`src/rtl/bcd_seg_scan.sv`:
```
// bcd_seg_scan: 4-digit multiplexed 7-segment driver for packed BCD.
// Ports: i_clk, i_reset_n (async, low), i_bcd_data/i_bcd_valid capture,
//   i_blank_lz leading-zero blanking, o_an/o_seg active-low drives,
//   o_digit_tick one-cycle pulse on the first cycle of each slot.
module bcd_seg_scan #(
  parameter int CLK_DIV = 50000,
  parameter int GUARD   = 16
) (
  input  logic        i_clk,
  input  logic        i_reset_n,
  input  logic [15:0] i_bcd_data,
  input  logic        i_bcd_valid,
  input  logic        i_blank_lz,
  output logic [3:0]  o_an,
  output logic [6:0]  o_seg,
  output logic        o_digit_tick
);

  localparam int CW = (CLK_DIV > 2) ? $clog2(CLK_DIV) : 1;
  localparam logic [CW-1:0] CNT_LAST = CW'(CLK_DIV - 1);
  localparam logic [CW-1:0] CNT_SHOW = CW'(GUARD - 1);
  localparam logic [CW-1:0] CNT_ONE  = CW'(1);

  localparam logic [3:0] AN_OFF  = 4'b1111;
  localparam logic [6:0] SEG_OFF = 7'h7F;

  logic [CW-1:0] cnt;
  logic [1:0]    idx;
  logic [15:0]   cap;
  logic [15:0]   snap;

  logic          wrap;
  logic          show;

  logic [3:0]    nib;
  logic [6:0]    seg_dec;
  logic [3:0]    an_dec;
  logic          blank;

  assign wrap = (cnt == CNT_LAST);
  assign show = (cnt == CNT_SHOW);

  // Capture: last strobe wins, no backpressure.
  always_ff @(posedge i_clk or negedge i_reset_n) begin
    if (!i_reset_n) begin
      cap <= '0;
    end else if (i_bcd_valid) begin
      cap <= i_bcd_data;
    end
  end

  // Prescaler, digit index and snapshot.
  // Index resets to 3 so the first wrap lands on digit 0
  // and loads the snapshot at the same time.
  always_ff @(posedge i_clk or negedge i_reset_n) begin
    if (!i_reset_n) begin
      cnt  <= '0;
      idx  <= 2'd3;
      snap <= '0;
    end else if (wrap) begin
      cnt <= '0;
      idx <= idx + 2'd1;
      if (idx == 2'd3) begin
        snap <= cap;
      end
    end else begin
      cnt <= cnt + CNT_ONE;
    end
  end

  // Digit select from snapshot.
  always_comb begin
    nib    = snap[3:0];
    an_dec = 4'b1110;
    unique case (idx)
      2'd0: begin
        nib    = snap[3:0];
        an_dec = 4'b1110;
      end
      2'd1: begin
        nib    = snap[7:4];
        an_dec = 4'b1101;
      end
      2'd2: begin
        nib    = snap[11:8];
        an_dec = 4'b1011;
      end
      2'd3: begin
        nib    = snap[15:12];
        an_dec = 4'b0111;
      end
      default: begin
        nib    = snap[3:0];
        an_dec = 4'b1110;
      end
    endcase
  end

  // Digit k is blanked when it and every digit above it are zero.
  // Digit 0 is never blanked.
  always_comb begin
    blank = 1'b0;
    if (i_blank_lz) begin
      unique case (idx)
        2'd1:    blank = (snap[15:4]  == 12'h000);
        2'd2:    blank = (snap[15:8]  == 8'h00);
        2'd3:    blank = (snap[15:12] == 4'h0);
        default: blank = 1'b0;
      endcase
    end
  end

  // Active-low {g,f,e,d,c,b,a}; non-BCD codes show a dash.
  always_comb begin
    seg_dec = 7'h3F;
    unique case (nib)
      4'd0:    seg_dec = 7'h40;
      4'd1:    seg_dec = 7'h79;
      4'd2:    seg_dec = 7'h24;
      4'd3:    seg_dec = 7'h30;
      4'd4:    seg_dec = 7'h19;
      4'd5:    seg_dec = 7'h12;
      4'd6:    seg_dec = 7'h02;
      4'd7:    seg_dec = 7'h78;
      4'd8:    seg_dec = 7'h00;
      4'd9:    seg_dec = 7'h10;
      default: seg_dec = 7'h3F;
    endcase
  end

  // Outputs: dark at each slot start, lit after the guard,
  // held for the rest of the slot.
  always_ff @(posedge i_clk or negedge i_reset_n) begin
    if (!i_reset_n) begin
      o_an         <= AN_OFF;
      o_seg        <= SEG_OFF;
      o_digit_tick <= 1'b0;
    end else begin
      o_digit_tick <= wrap;
      if (wrap) begin
        o_an  <= AN_OFF;
        o_seg <= SEG_OFF;
      end else if (show) begin
        if (blank) begin
          o_an  <= AN_OFF;
          o_seg <= SEG_OFF;
        end else begin
          o_an  <= an_dec;
          o_seg <= seg_dec;
        end
      end
    end
  end

endmodule

```
`config.mk`:
```
export PLATFORM = ihp-sg13g2
export DESIGN_NAME = bcd_seg_scan
export DESIGN_NICKNAME = d
export VERILOG_FILES = /design/src/rtl/bcd_seg_scan.sv
export SDC_FILE = /design/constraint.sdc
export NUM_CORES = 1
export LEC_CHECK = 0
export BUFFER_PORTS_ARGS = -buffer_cell sg13g2_buf_2
export CAP_MARGIN = 10
export CELL_PAD_IN_SITES_DETAIL_PLACEMENT = 1
export CELL_PAD_IN_SITES_GLOBAL_PLACEMENT = 1
export CORE_MARGIN = 25
export CORE_UTILIZATION = 40
export CTS_CLUSTER_DIAMETER = 100
export DETAILED_ROUTE_END_ITERATION = 7
export PLACE_DENSITY_LB_ADDON = 0.1
export SYNTH_ARGS = -nofsm -noshare
export SYNTH_HDL_FRONTEND = slang
export SYNTH_SLANG_ARGS = --single-unit
```
`constraint.sdc`:
```
create_clock -name i_clk -period 2 [get_ports i_clk]
set_input_delay 0.6 -clock i_clk [delete_from_list [all_inputs] [get_ports i_clk]]
set_output_delay 0.6 -clock i_clk [all_outputs]
set_load 0.1 [all_outputs]
```
# ---- After elaboration in Yosys (flattened, before gate mapping)
# Memory sizes are Yosys's and may differ from the RTL's.
# Index checks and enable logic that the tools add are counted.
dict set report op_classes {
  muxes 11
  eq_ne 5
  add_sub_neg 2
  reduce_logical 6
}
# cell n
set ops {}
lappend ops {{4-bit case mux with 4 select lines} 2}
lappend ops {{7-bit 2-to-1 mux} 3}
lappend ops {{16-bit by 1-bit adder with 16-bit output, second input constant} 1}
lappend ops {{16-bit equality test, second input constant} 1}
lappend ops {{16-bit by 4-bit equality test with 1-bit output, second input constant} 1}
lappend ops {{16-bit 2-to-1 mux} 1}
lappend ops {{12-bit logical NOT} 1}
lappend ops {{4-bit 2-to-1 mux} 3}
lappend ops {{8-bit logical NOT} 1}
lappend ops {{2-bit equality test, second input constant} 2}
lappend ops {{4-bit logical NOT} 1}
lappend ops {{1-bit case mux with 3 select lines} 1}
lappend ops {{2-bit by 1-bit adder with 2-bit output, second input constant} 1}
lappend ops {{2-bit by 1-bit equality test with 1-bit output, second input constant} 1}
lappend ops {{2-bit logical NOT} 1}
lappend ops {{2-bit AND reduction} 1}
lappend ops {{2-bit nonzero test} 1}
lappend ops {{1-bit 2-to-1 mux} 1}
dict set report totals {
  n_memories 1
  in_bits 20
  ff_bits 62
  mem_bits_ro 112
}
# memory words width read_ports rd_clocked_by_memory_dff wr line_no
set memory_table {}
lappend memory_table {{(no name shown)} 16 7 1 0 0 116} ;# unique case (nib)

# ---- Logic depth before layout (Yosys ltp)
# Gate-level depths: netlist of run 1.
dict set report logic_depth {
  depth_word 6
  depth_mapped 8
}

# ---- Least setup slack after synthesis of run 1
# No wires, ideal clock.
dict set report synth_timing {
  path_kind {input to register}
  from {in i_bcd_valid}
  to {reg cap[10]}
  t_arrival_ns 1.175
  path_slack_ns 0.703
  path_stages 3
  path_cell_list {buf_1 > buf_1 > mux2_1}
}
# item line_no
set synth_lines {}
lappend synth_lines {{from (decl)} 12} ;# input logic i_bcd_valid,
lappend synth_lines {{to (signal assigned)} 48} ;# cap <= i_bcd_data;
lappend synth_lines {{to (decl)} 29} ;# logic [15:0] cap;
# No word-level cell between the ends.

# ---- Worst setup path after layout of run 1
dict set report layout_timing {
  from {reg cnt[0]}
  to {reg o_seg[4]}
}
dict set report layout_via {
  elab_chain_len 2
}
# item line_no
set layout_rtl {}
lappend layout_rtl {{from (decl)} 27} ;# logic [CW-1:0] cnt;
lappend layout_rtl {{from (signal assigned)} 67} ;# cnt <= cnt + CNT_ONE;
lappend layout_rtl {{16-bit equality test or 16-bit by 4-bit equality test with 1-bit output (tied branches)} {40, 41}}
lappend layout_rtl {{7-bit 2-to-1 mux or 2-bit nonzero test (tied branches)} -}
lappend layout_rtl {{to (signal assigned)} 149} ;# o_seg <= seg_dec;
lappend layout_rtl {{to (decl)} 15} ;# output logic [6:0] o_seg,
# Several ways; a longest one is shown, not always the timed one.
# A chain may end at the register's enable or synchronous reset.

==> qor.txt, run 1 <==
WL Metal4 -> 55 um
Iter 0 DRT Violations -> 39
Worst Clk Skew -> 0.00600 ns
Max-fanout violation count -> 1
Leakage power -> 421 nW
Outcome -> finished with violations
CTS Buf Count -> 17
Crit. End Element -> register
Routed WL per cell -> 26.7 um
Post-synth top flop -> dfrbpq_1
Register area -> 3040 um^2
Slew headroom -> 0.799
Clock sink count -> 62
Routability Congestion -> 0.488
Antenna fix cells -> 0
Gr ovfl total -> 0
Detailed placement HPWL -> 5.80 mm
DR vias -> 1783
Multi-input combinational cell area -> 1800 um^2
Cell area after layout -> 5750 um^2
I/O pin count -> 32
Share of the clock period used by the worst path -> 0.747
Syn nets -> 252
WP data arrival -> 1.71 ns
PD cells -> 477 nW/um^2
Top post-synthesis cells by area -> dfrbpq_1 (60%), mux2_1 (11%), xnor2_1 (4.3%)
Min-delay worst type -> reg -> reg
Worst-path clk slew -> 0.03 ns
MaxCap Viol Count -> 0
Largest net degree at the start of global routing -> 17
Clock root buffer -> buf_4
Pre-antenna DRT Iters -> 4
Max Root-Sink Buffers -> 2
Final hold vios -> 0
DRC Markers -> 0
Vias in the first global route -> 2077
Min Tclk post-route -> 1.49 ns
ANT nets after route -> 0
H-tree levels -> 4
Commonest non-fill, non-tap cells in the layout -> dfrbpq_1 (62), mux2_1 (32), buf_2 (32)
Actual slew at the worst max-slew pin -> 0.504 ns
DRT Metal2 WL -> 3.76 mm
Worst path slowest cell -> nand3_1
Core Rows -> 29
Synth Area per Inst -> 21.8 um^2
Power Total -> 2.75 mW
Cells after Synth -> 232
Achievable Freq -> 669 MHz
CP Cell Sequence -> and4_1 > nand3_1 > or2_1 > buf_1 > nor4_1 > a21o_1
CTS tree -> built
Num tapcells -> 0
Starting Density -> 0.412
Synth area leader -> dfrbpq_1
Post-synthesis cell type count -> 28
CTS resizes -> 0
Failing checks -> fanout limit
Required time of the worst setup path -> 2.21 ns
Unrepaired setup endpoints after global routing -> false
P&R area growth vs syn -> 13.9%
Filler Cell Count -> 762
TNS Setup -> 0 ns
Via density -> 6.21
Port-buffer cells -> 31
Synthesized cell area -> 5050 um^2
Crit Path Class -> reg -> reg
Top cell type's share of synthesized area -> 0.601
Number of setup buffers added after CTS -> 0
First-pass GRT wire length -> 12.8 mm
Share of cells above drive strength 1 -> 0.174
Final wirelength -> 7.66 mm
Worst R2R Setup Slack -> 0.51 ns
Cts hold-fix bufs -> 0
Register area share after synthesis -> 0.601
Core area -> 12300 um^2
Nets -> 307
Die height -> 162 um
CP max stage delay -> 0.27 ns
Slew Viols, Final -> 0
CP Launch Type -> register
Die area -> 26400 um^2
Clk Latency, worst-skew pair -> 0.33 ns
Final setup vio count -> 0
Total number of yosys warnings -> 1
All-Layer GR Usage -> 0.0439
Die W -> 162 um
Worst vdd ir -> 0.00270 V
Number of antenna violations at the first check in global routing -> 0
Post-synthesis register bit count -> 62
DP Area -> 5350 um^2
DR WL Metal3 -> 3.84 mm
Most common cell after layout, fill and taps aside -> dfrbpq_1
Worst-path fanout max -> 8
[state kept, by name, indices dropped and copies added (netlist names)]
register      count
cap              16
cnt              16
idx               2
o_an              4
o_digit_tick      1
o_seg             7
snap             16
[synthesized netlist by cell type, types with 2 or more instances]
| cell type | instances |
|---|---|
| nand4_1 | 2 |
| mux4_1 | 4 |
| o21ai_1 | 5 |
| buf_2 | 3 |
| xnor2_1 | 15 |
| dfrbpq_1 | 62 |
| mux2_1 | 32 |
| nor2_1 | 13 |
| nor4_1 | 10 |
| nand2b_1 | 2 |
| nand2_1 | 14 |
| a21o_1 | 8 |
| a21oi_1 | 3 |
| or3_1 | 2 |
| nor2b_1 | 2 |
| xor2_1 | 4 |
| inv_1 | 20 |
| nor3_1 | 8 |
| nand3_1 | 5 |
| and2_1 | 3 |
| buf_1 | 8 |
[critical path, delay by kind of cell (launching register included)]
kind / cells / cell delay (ns)
flops: 1 / 0.22
simple gates: 4 / 0.90
compound gates: 1 / 0.11
buf+inv: 1 / 0.15
[worst paths after layout]
kind	cells past startpoint	end	from
hold reg to reg	1	cnt[3]	cnt[3]
min in group asynchronous	1	cnt[2]	i_reset_n
setup / recovery	6	o_seg[4]	cnt[0]
setup reg to reg	6	o_seg[4]	cnt[0]
hold / removal	1	cnt[3]	cnt[3]
max in group asynchronous	3	o_seg[3]	i_reset_n
[logic make-up (layout without fill, tap and decap cells)]
family / count (synthesis) / in the layout / synth area share
XOR/XNOR: 19 / 19 / 0.0546
multiplexers: 36 / 36 / 0.145
AND/OR/NAND/NOR: 66 / 66 / 0.119
AO/OA/AOI/OAI: 17 / 17 / 0.0373
flip-flops: 62 / 62 / 0.601
buffers and inverters: 32 / 87 / 0.0431
[through the flow]
step / setup slack [ns] / instances / util / hold WS [ns]
2_1_floorplan: 0.703 / 232 / - / 0.259
3_5_place_dp: 0.486 / 268 / 0.436 / 0.279
5_1_grt: 0.303 / 287 / 0.469 / 0.301
4_1_cts: 0.481 / 287 / 0.469 / 0.284
3_3_place_gp: 0.502 / 268 / 0.436 / 0.278
6_report: 0.506 / 287 / 0.469 / 0.282
[layer usage]
layer   track usage  up-vias  share of wire
Metal5            0        -              0
Metal4            0        0         0.0072
Metal3       0.0803       12           0.50
Metal2       0.0965      812           0.49
Metal1            -      959              -
[cell type report]
type                            count  share of cell area
Clock inverter                      2             0.00189
Multi-Input combinational cell    138               0.313
Clock buffer                       17              0.0681
Sequential cell                    62               0.528
Timing Repair Buffer               48              0.0706
Inverter                           20              0.0189
[power by group]
group	switching (mW)	internal, mW
clock	0.337	0.604
combinational	0.0549	0.0388
sequential	0.0121	1.70
total	0.404	2.34
(Power assumes the default switching activity.)
==> inputs of run 2 (changes only) <==
- ABC_AREA: unset -> 1
- clock period: 2 -> 1.4 ns (I/O delays scaled with it)
==> run 2 against run 1 <==
Net effect: the flow still finishes with violations (fanout limit); total power grew 43%; via count grew 24%; worst setup slack lost 0.37 ns; final area grew 5.1%; global-route usage grew 0.56 points; critical path depth grew 5; non-clock buffer count grew 23; clock power grew 43%; area after synthesis grew 0.25%; clock skew shrank 0.0039 ns.
==> qor.txt, run 2 <==
Final cell count without fillers -> 399
Starting Density -> 0.413
Top cell type's share of synthesized area -> 0.600
Die W -> 163 um
Worst-path clk slew -> 0.03 ns
Via density -> 5.53
R2r worst-path depth -> 11
Total net switching power -> 593 uW
Vias in the first global route -> 2417
Metal4 Use GR -> 0
Detailed placement HPWL -> 6.77 mm
Unrepaired setup endpoints after global routing -> true
CP Cell Sequence -> nand2_2 > nor3_2 > inv_1 > nor4_2 > buf_2 > nand2_2 > inv_2 > nand3_1 > buf_4 > buf_2 > o21ai_1
Clock sink count -> 62
Mux cell area share after synthesis -> 0
Number of antenna violations at the first check in global routing -> 0
Final hold vios -> 0
Largest family of logic cells by synthesized area -> simple AND/OR/NAND/NOR gates
P&R area growth vs syn -> 19.4%
Placed cells -> 375
Register area share after synthesis -> 0.600
Fin util -> 0.493
Iter 0 DRT Violations -> 81
CP Launch Type -> register
Slew headroom -> 0.909
Max-fanout violation count -> 1
Routed WL per cell -> 21.9 um
DRC Markers -> 0
Power Total -> 3.93 mW
Total number of yosys warnings -> 1
Achievable Freq -> 793 MHz
Seq pwr share -> 0.620
Cells after Synth -> 317
Pre-antenna DRT Iters -> 4
Die height -> 163 um
Min-delay worst type -> in -> reg
Post-synth top flop -> dfrbpq_1
Commonest non-fill, non-tap cells in the layout -> dfrbpq_1 (59), o21ai_1 (58), inv_1 (56), nand2_1 (56), buf_2 (40)
Pint -> 3.33 mW
Synth area leader -> dfrbpq_1
Largest regs -> cap x16, cnt x16, snap x16
Required time of the worst setup path -> 1.60 ns
Num tapcells -> 0
Top post-synthesis cells by area -> dfrbpq_1 (60%), o21ai_1 (10%), nand2_1 (8.3%)
Crit. End Element -> register
Most numerous cell in the Yosys netlist -> dfrbpq_1
Switching fraction of total power -> 0.151
DP Area -> 5560 um^2
Antenna fix cells -> 0
Multi-input combinational cell area -> 1680 um^2
WP data arrival -> 1.46 ns
All-Layer GR Usage -> 0.0495
GR Util Metal3 -> 0.0821
Cell family with most CP delay -> buffers and inverters
Register area -> 3040 um^2
ANT nets after route -> 0
Share of cells above drive strength 1 -> 0.203
CP max stage delay -> 0.19 ns
Largest net degree at the start of global routing -> 17
TNS Setup -> 0 ns
Nets -> 419
Worst vdd ir -> 0.00847 V
Filler Cell Count -> 864
Leakage power -> 380 nW
Pre-CTS setup slack -> 0.0720 ns
Syn nets -> 337
Synthesized cell area -> 5070 um^2
PD cells -> 649 nW/um^2
Final setup margin -> 0.139 ns
CTS tree -> built
Commonest cells in the netlist -> dfrbpq_1 (62), nand2_1 (58), o21ai_1 (58), inv_1 (56), nor2_1 (24)
Cts hold-fix bufs -> 0
CTS Buf Count -> 17
Busiest metal layer after global routing -> Metal2
Metal2 Use GR -> 0.120
Max Root-Sink Buffers -> 2
Post-synthesis register bit count -> 62
Crit path depth -> 11
Min Tclk post-route -> 1.26 ns
Worst path slowest cell -> dfrbpq_2
DR vias -> 2205
Synth Area per Inst -> 16.0 um^2
Cell count of the worst hold path -> 3
MaxCap Viol Count -> 0
Worst Clk Skew -> 0.00209 ns
Crit path buf inv count -> 5
Simple-gate area share of the yosys netlist -> 0.192
Outcome -> finished with violations
Failing checks -> fanout limit
H-tree levels -> 4
First-pass GRT wire length -> 14.5 mm
Core Rows -> 29
Most common cell after layout, fill and taps aside -> dfrbpq_1
I/O pin count -> 32
Routability Congestion -> 0.503
Port-buffer cells -> 31
Gr ovfl total -> 0
Post-synthesis cell type count -> 21
Actual slew at the worst max-slew pin -> 0.227 ns
Crit Path Class -> reg -> reg
Final wirelength -> 8.74 mm
Clk pwr share -> 0.344
Die area -> 26400 um^2
Cell area after layout -> 6050 um^2
Share of the clock period used by the worst path -> 0.900
Compound-gate portion of the synthesized area -> 0.113
Core area -> 12300 um^2
Clock root buffer -> buf_4
Final setup vio count -> 0
Worst-path fanout max -> 8
Smallest hold slack -> 0.247 ns
XOR/XNOR share of the synthesized area -> 0.0201
Comb pwr share -> 0.036
Slew Viols, Final -> 0
Clk Latency, worst-skew pair -> 0.33 ns
-- run 2: cell types whose count changed in the layout (fill, tap and decap cells not counted), sizes merged, moves of 8 or more --
cell / change
nor2: +11
nand2: +48
inv: +38
mux2: -32
o21ai: +53
a21o: -8
xnor2: -10
buf: +23
-- run 2: final cells by class --
class,instances,area share
Timing Repair Buffer,71,0.0996
Sequential cell,62,0.503
Clock inverter,2,0.00180
Multi-Input combinational cell,189,0.277
Clock buffer,17,0.0648
Inverter,58,0.0534
-- run 2: cells by family after synthesis --
kind of cell    count (synthesis)
simple gates                  119
buf+inv                        66
compound gates                 63
flops                          62
xor+xnor                        7
-- run 2: what timing repair did --
action | in CTS | in global routing
resized for setup | 0 | 15
setup endpoints to repair | 0 | 25
endpoints found under the hold margin | 0 | 0
setup buffers | 0 | 5
-- run 2: power groups by stage --
stage	combinational, mW	sequential [mW]	clock [mW]
after CTS	0.145	2.43	1.38
after detailed placement	0.145	2.45	0
final	0.142	2.43	1.35
after global placement	0.142	2.45	0
after floorplan	0.0771	2.45	0
after global routing	0.158	2.43	1.46
-- run 2: worst register-to-register path, delay by kind of cell, from the launching register on --
family / cells / stage delay [ns]
compound gates: 1 / 0.10
flops: 1 / 0.19
buf+inv: 5 / 0.47
simple gates: 5 / 0.37
-- run 2: final timing paths --
path | slack [ns] | startpoint | endpoint
setup / recovery | 0.14 | cnt[1] | snap[12]
hold reg to reg | 0.29 | snap[4] | snap[4]
min in group asynchronous | 0.33 | i_reset_n | cnt[15]
max in group asynchronous | 0.71 | i_reset_n | cap[9]
hold / removal | 0.25 | i_bcd_data[14] | cap[14]
setup reg to reg | 0.14 | cnt[1] | snap[12]
-- run 2: routing by layer --
layer	wire, um	vias up
Metal1	-	1213
Metal2	4670	980
Metal3	4030	12
Metal4	29	0
Metal5	0	-
==> inputs of run 3 (changes only) <==
- clock period: 1.4 -> 1.6 ns (I/O delays scaled with it)
==> run 3 against run 2 <==
Net effect: the flow still finishes with violations (fanout limit); total power down 13%; register-to-register slack better by 0.06 ns; sequential power down 12%; non-clock buffer count down 12; combinational power down 11%; clock power down 13%; largest cell class unchanged; largest power group unchanged.
==> qor.txt, run 3 (synthesis gave the netlist of run 2 again) <==
CTS Buf Count -> 17
Final wirelength -> 8.51 mm
Metal4 Use GR -> 0
Crit. End Element -> register
Share of the clock period used by the worst path -> 0.876
DP Area -> 5520 um^2
Largest regs -> cap x16, cnt x16, snap x16
Worst-path fanout max -> 7
H-tree levels -> 4
Required time of the worst setup path -> 1.80 ns
CP Launch Type -> register
Core area -> 12300 um^2
Vias in the first global route -> 2266
Max Root-Sink Buffers -> 2
Core Rows -> 29
MaxCap Viol Count -> 0
Gr ovfl total -> 0
Starting Density -> 0.413
I/O pin count -> 32
TNS Setup -> 0 ns
Failing checks -> fanout limit
Cts hold-fix bufs -> 0
Die W -> 163 um
Fin util -> 0.484
Worst-path clk slew -> 0.03 ns
Outcome -> finished with violations
All-Layer GR Usage -> 0.0481
Worst vdd ir -> 0.00571 V
Filler Cell Count -> 857
Number of setup buffers added after CTS -> 0
DR vias -> 2078
Detailed placement HPWL -> 6.67 mm
Routability Congestion -> 0.495
Unrepaired setup endpoints after global routing -> false
Share of cells above drive strength 1 -> 0.173
Busiest metal layer after global routing -> Metal2
Pre-antenna DRT Iters -> 4
Antenna fix cells -> 0
Achievable Freq -> 713 MHz
Min Tclk post-route -> 1.40 ns
Final setup vio count -> 0
Clock sink count -> 62
First-pass GRT wire length -> 14.0 mm
Num tapcells -> 0
P&R area growth vs syn -> 17.2%
Port-buffer cells -> 31
Most common cell after layout, fill and taps aside -> dfrbpq_1
CTS tree -> built
Die height -> 163 um
Final hold vios -> 0
Largest net degree at the start of global routing -> 17
Cell area after layout -> 5940 um^2
Max-fanout violation count -> 1
Worst Clk Skew -> 0.00487 ns
ANT nets after route -> 0
Nets -> 407
Die area -> 26400 um^2
WP data arrival -> 1.60 ns
Commonest non-fill, non-tap cells in the layout -> dfrbpq_1 (62), inv_1 (58), o21ai_1 (58)
Number of antenna violations at the first check in global routing -> 0
Min-delay worst type -> reg -> reg
Actual slew at the worst max-slew pin -> 0.260 ns
Via density -> 5.37
Crit Path Class -> reg -> reg
PD cells -> 577 nW/um^2
Slew Viols, Final -> 0
DRC Markers -> 0
Slew headroom -> 0.896
Iter 0 DRT Violations -> 63
Clk Latency, worst-skew pair -> 0.33 ns
Leakage power -> 390 nW
Worst R2R Setup Slack -> 0.20 ns
Clock root buffer -> buf_4
Metal2 Use GR -> 0.117
GR Util Metal3 -> 0.0795
Routed WL per cell -> 22.0 um
==> run 3: changes by cell type in the layout (fill, tap and decap cells not counted), sizes merged <==
cell,previous run,this run
buf,88,76
==> run 3: metrics by stage <==
stage          std cells  worst slack [ns]  hold slack (ns)  total power [mW]
2_1_floorplan        317             0.231            0.258              2.21
3_3_place_gp         368             0.163            0.270              2.27
3_5_place_dp         368             0.150            0.274              2.28
4_1_cts              387            0.0869            0.283              3.46
5_1_grt              387            0.0145            0.280              3.54
6_report             387             0.198            0.278              3.43
==> run 3: where the power goes <==
group	switching, mW	total [mW]	internal, mW
Clock	0.416	1.17	0.755
Sequential	0.00660	2.13	2.12
Combinational	0.0873	0.127	0.0394
Total	0.510	3.43	2.92
==> run 3: what timing repair did <==
action | CTS | global route
hold endpoints to repair | 0 | 0
endpoints found under the setup margin | 0 | 21
gates resized for setup | 0 | 3
==> run 3: critical path, stage by stage (launching register included) <==
cell and delay [ns]:
dfrbpq_1 0.26, nor2_1 0.11, inv_1 0.10, o21ai_1 0.07, nor2_1 0.12, inv_1 0.07, nor2_1 0.11, nor2_1 0.07
nor2_1 0.12, o21ai_1 0.10, nand2b_1 0.10, o21ai_1 0.04
==> run 3: per-layer routing <==
| metal | vias up | wire length [um] |
|---|---|---|
| Metal2 | 888 | 4570 |
| Metal4 | 0 | 20 |
| Metal5 | - | 0 |
| Metal3 | 4 | 3920 |
| Metal1 | 1186 | - |
==> run 3: area by class of cell <==
| class | count | area (um^2) | share of cell area |
|---|---|---|---|
| Timing Repair Buffer | 59 | 515 | 0.0868 |
| Inverter | 58 | 319 | 0.0538 |
| Sequential cell | 62 | 3040 | 0.511 |
| Multi-Input combinational cell | 189 | 1660 | 0.280 |
| Clock buffer | 17 | 392 | 0.0660 |
| Clock inverter | 2 | 10.9 | 0.00183 |
==> run 3: worst paths after layout <==
check                           from       end  cells past startpoint
max in group asynchronous  i_reset_n   o_an[0]                      3
min reg2reg                   cnt[2]    cnt[2]                      1
max reg2reg                   idx[0]  o_seg[3]                     11
min in group asynchronous  i_reset_n   cap[14]                      1
max                           idx[0]  o_seg[3]                     11
min                           cnt[2]    cnt[2]                      1
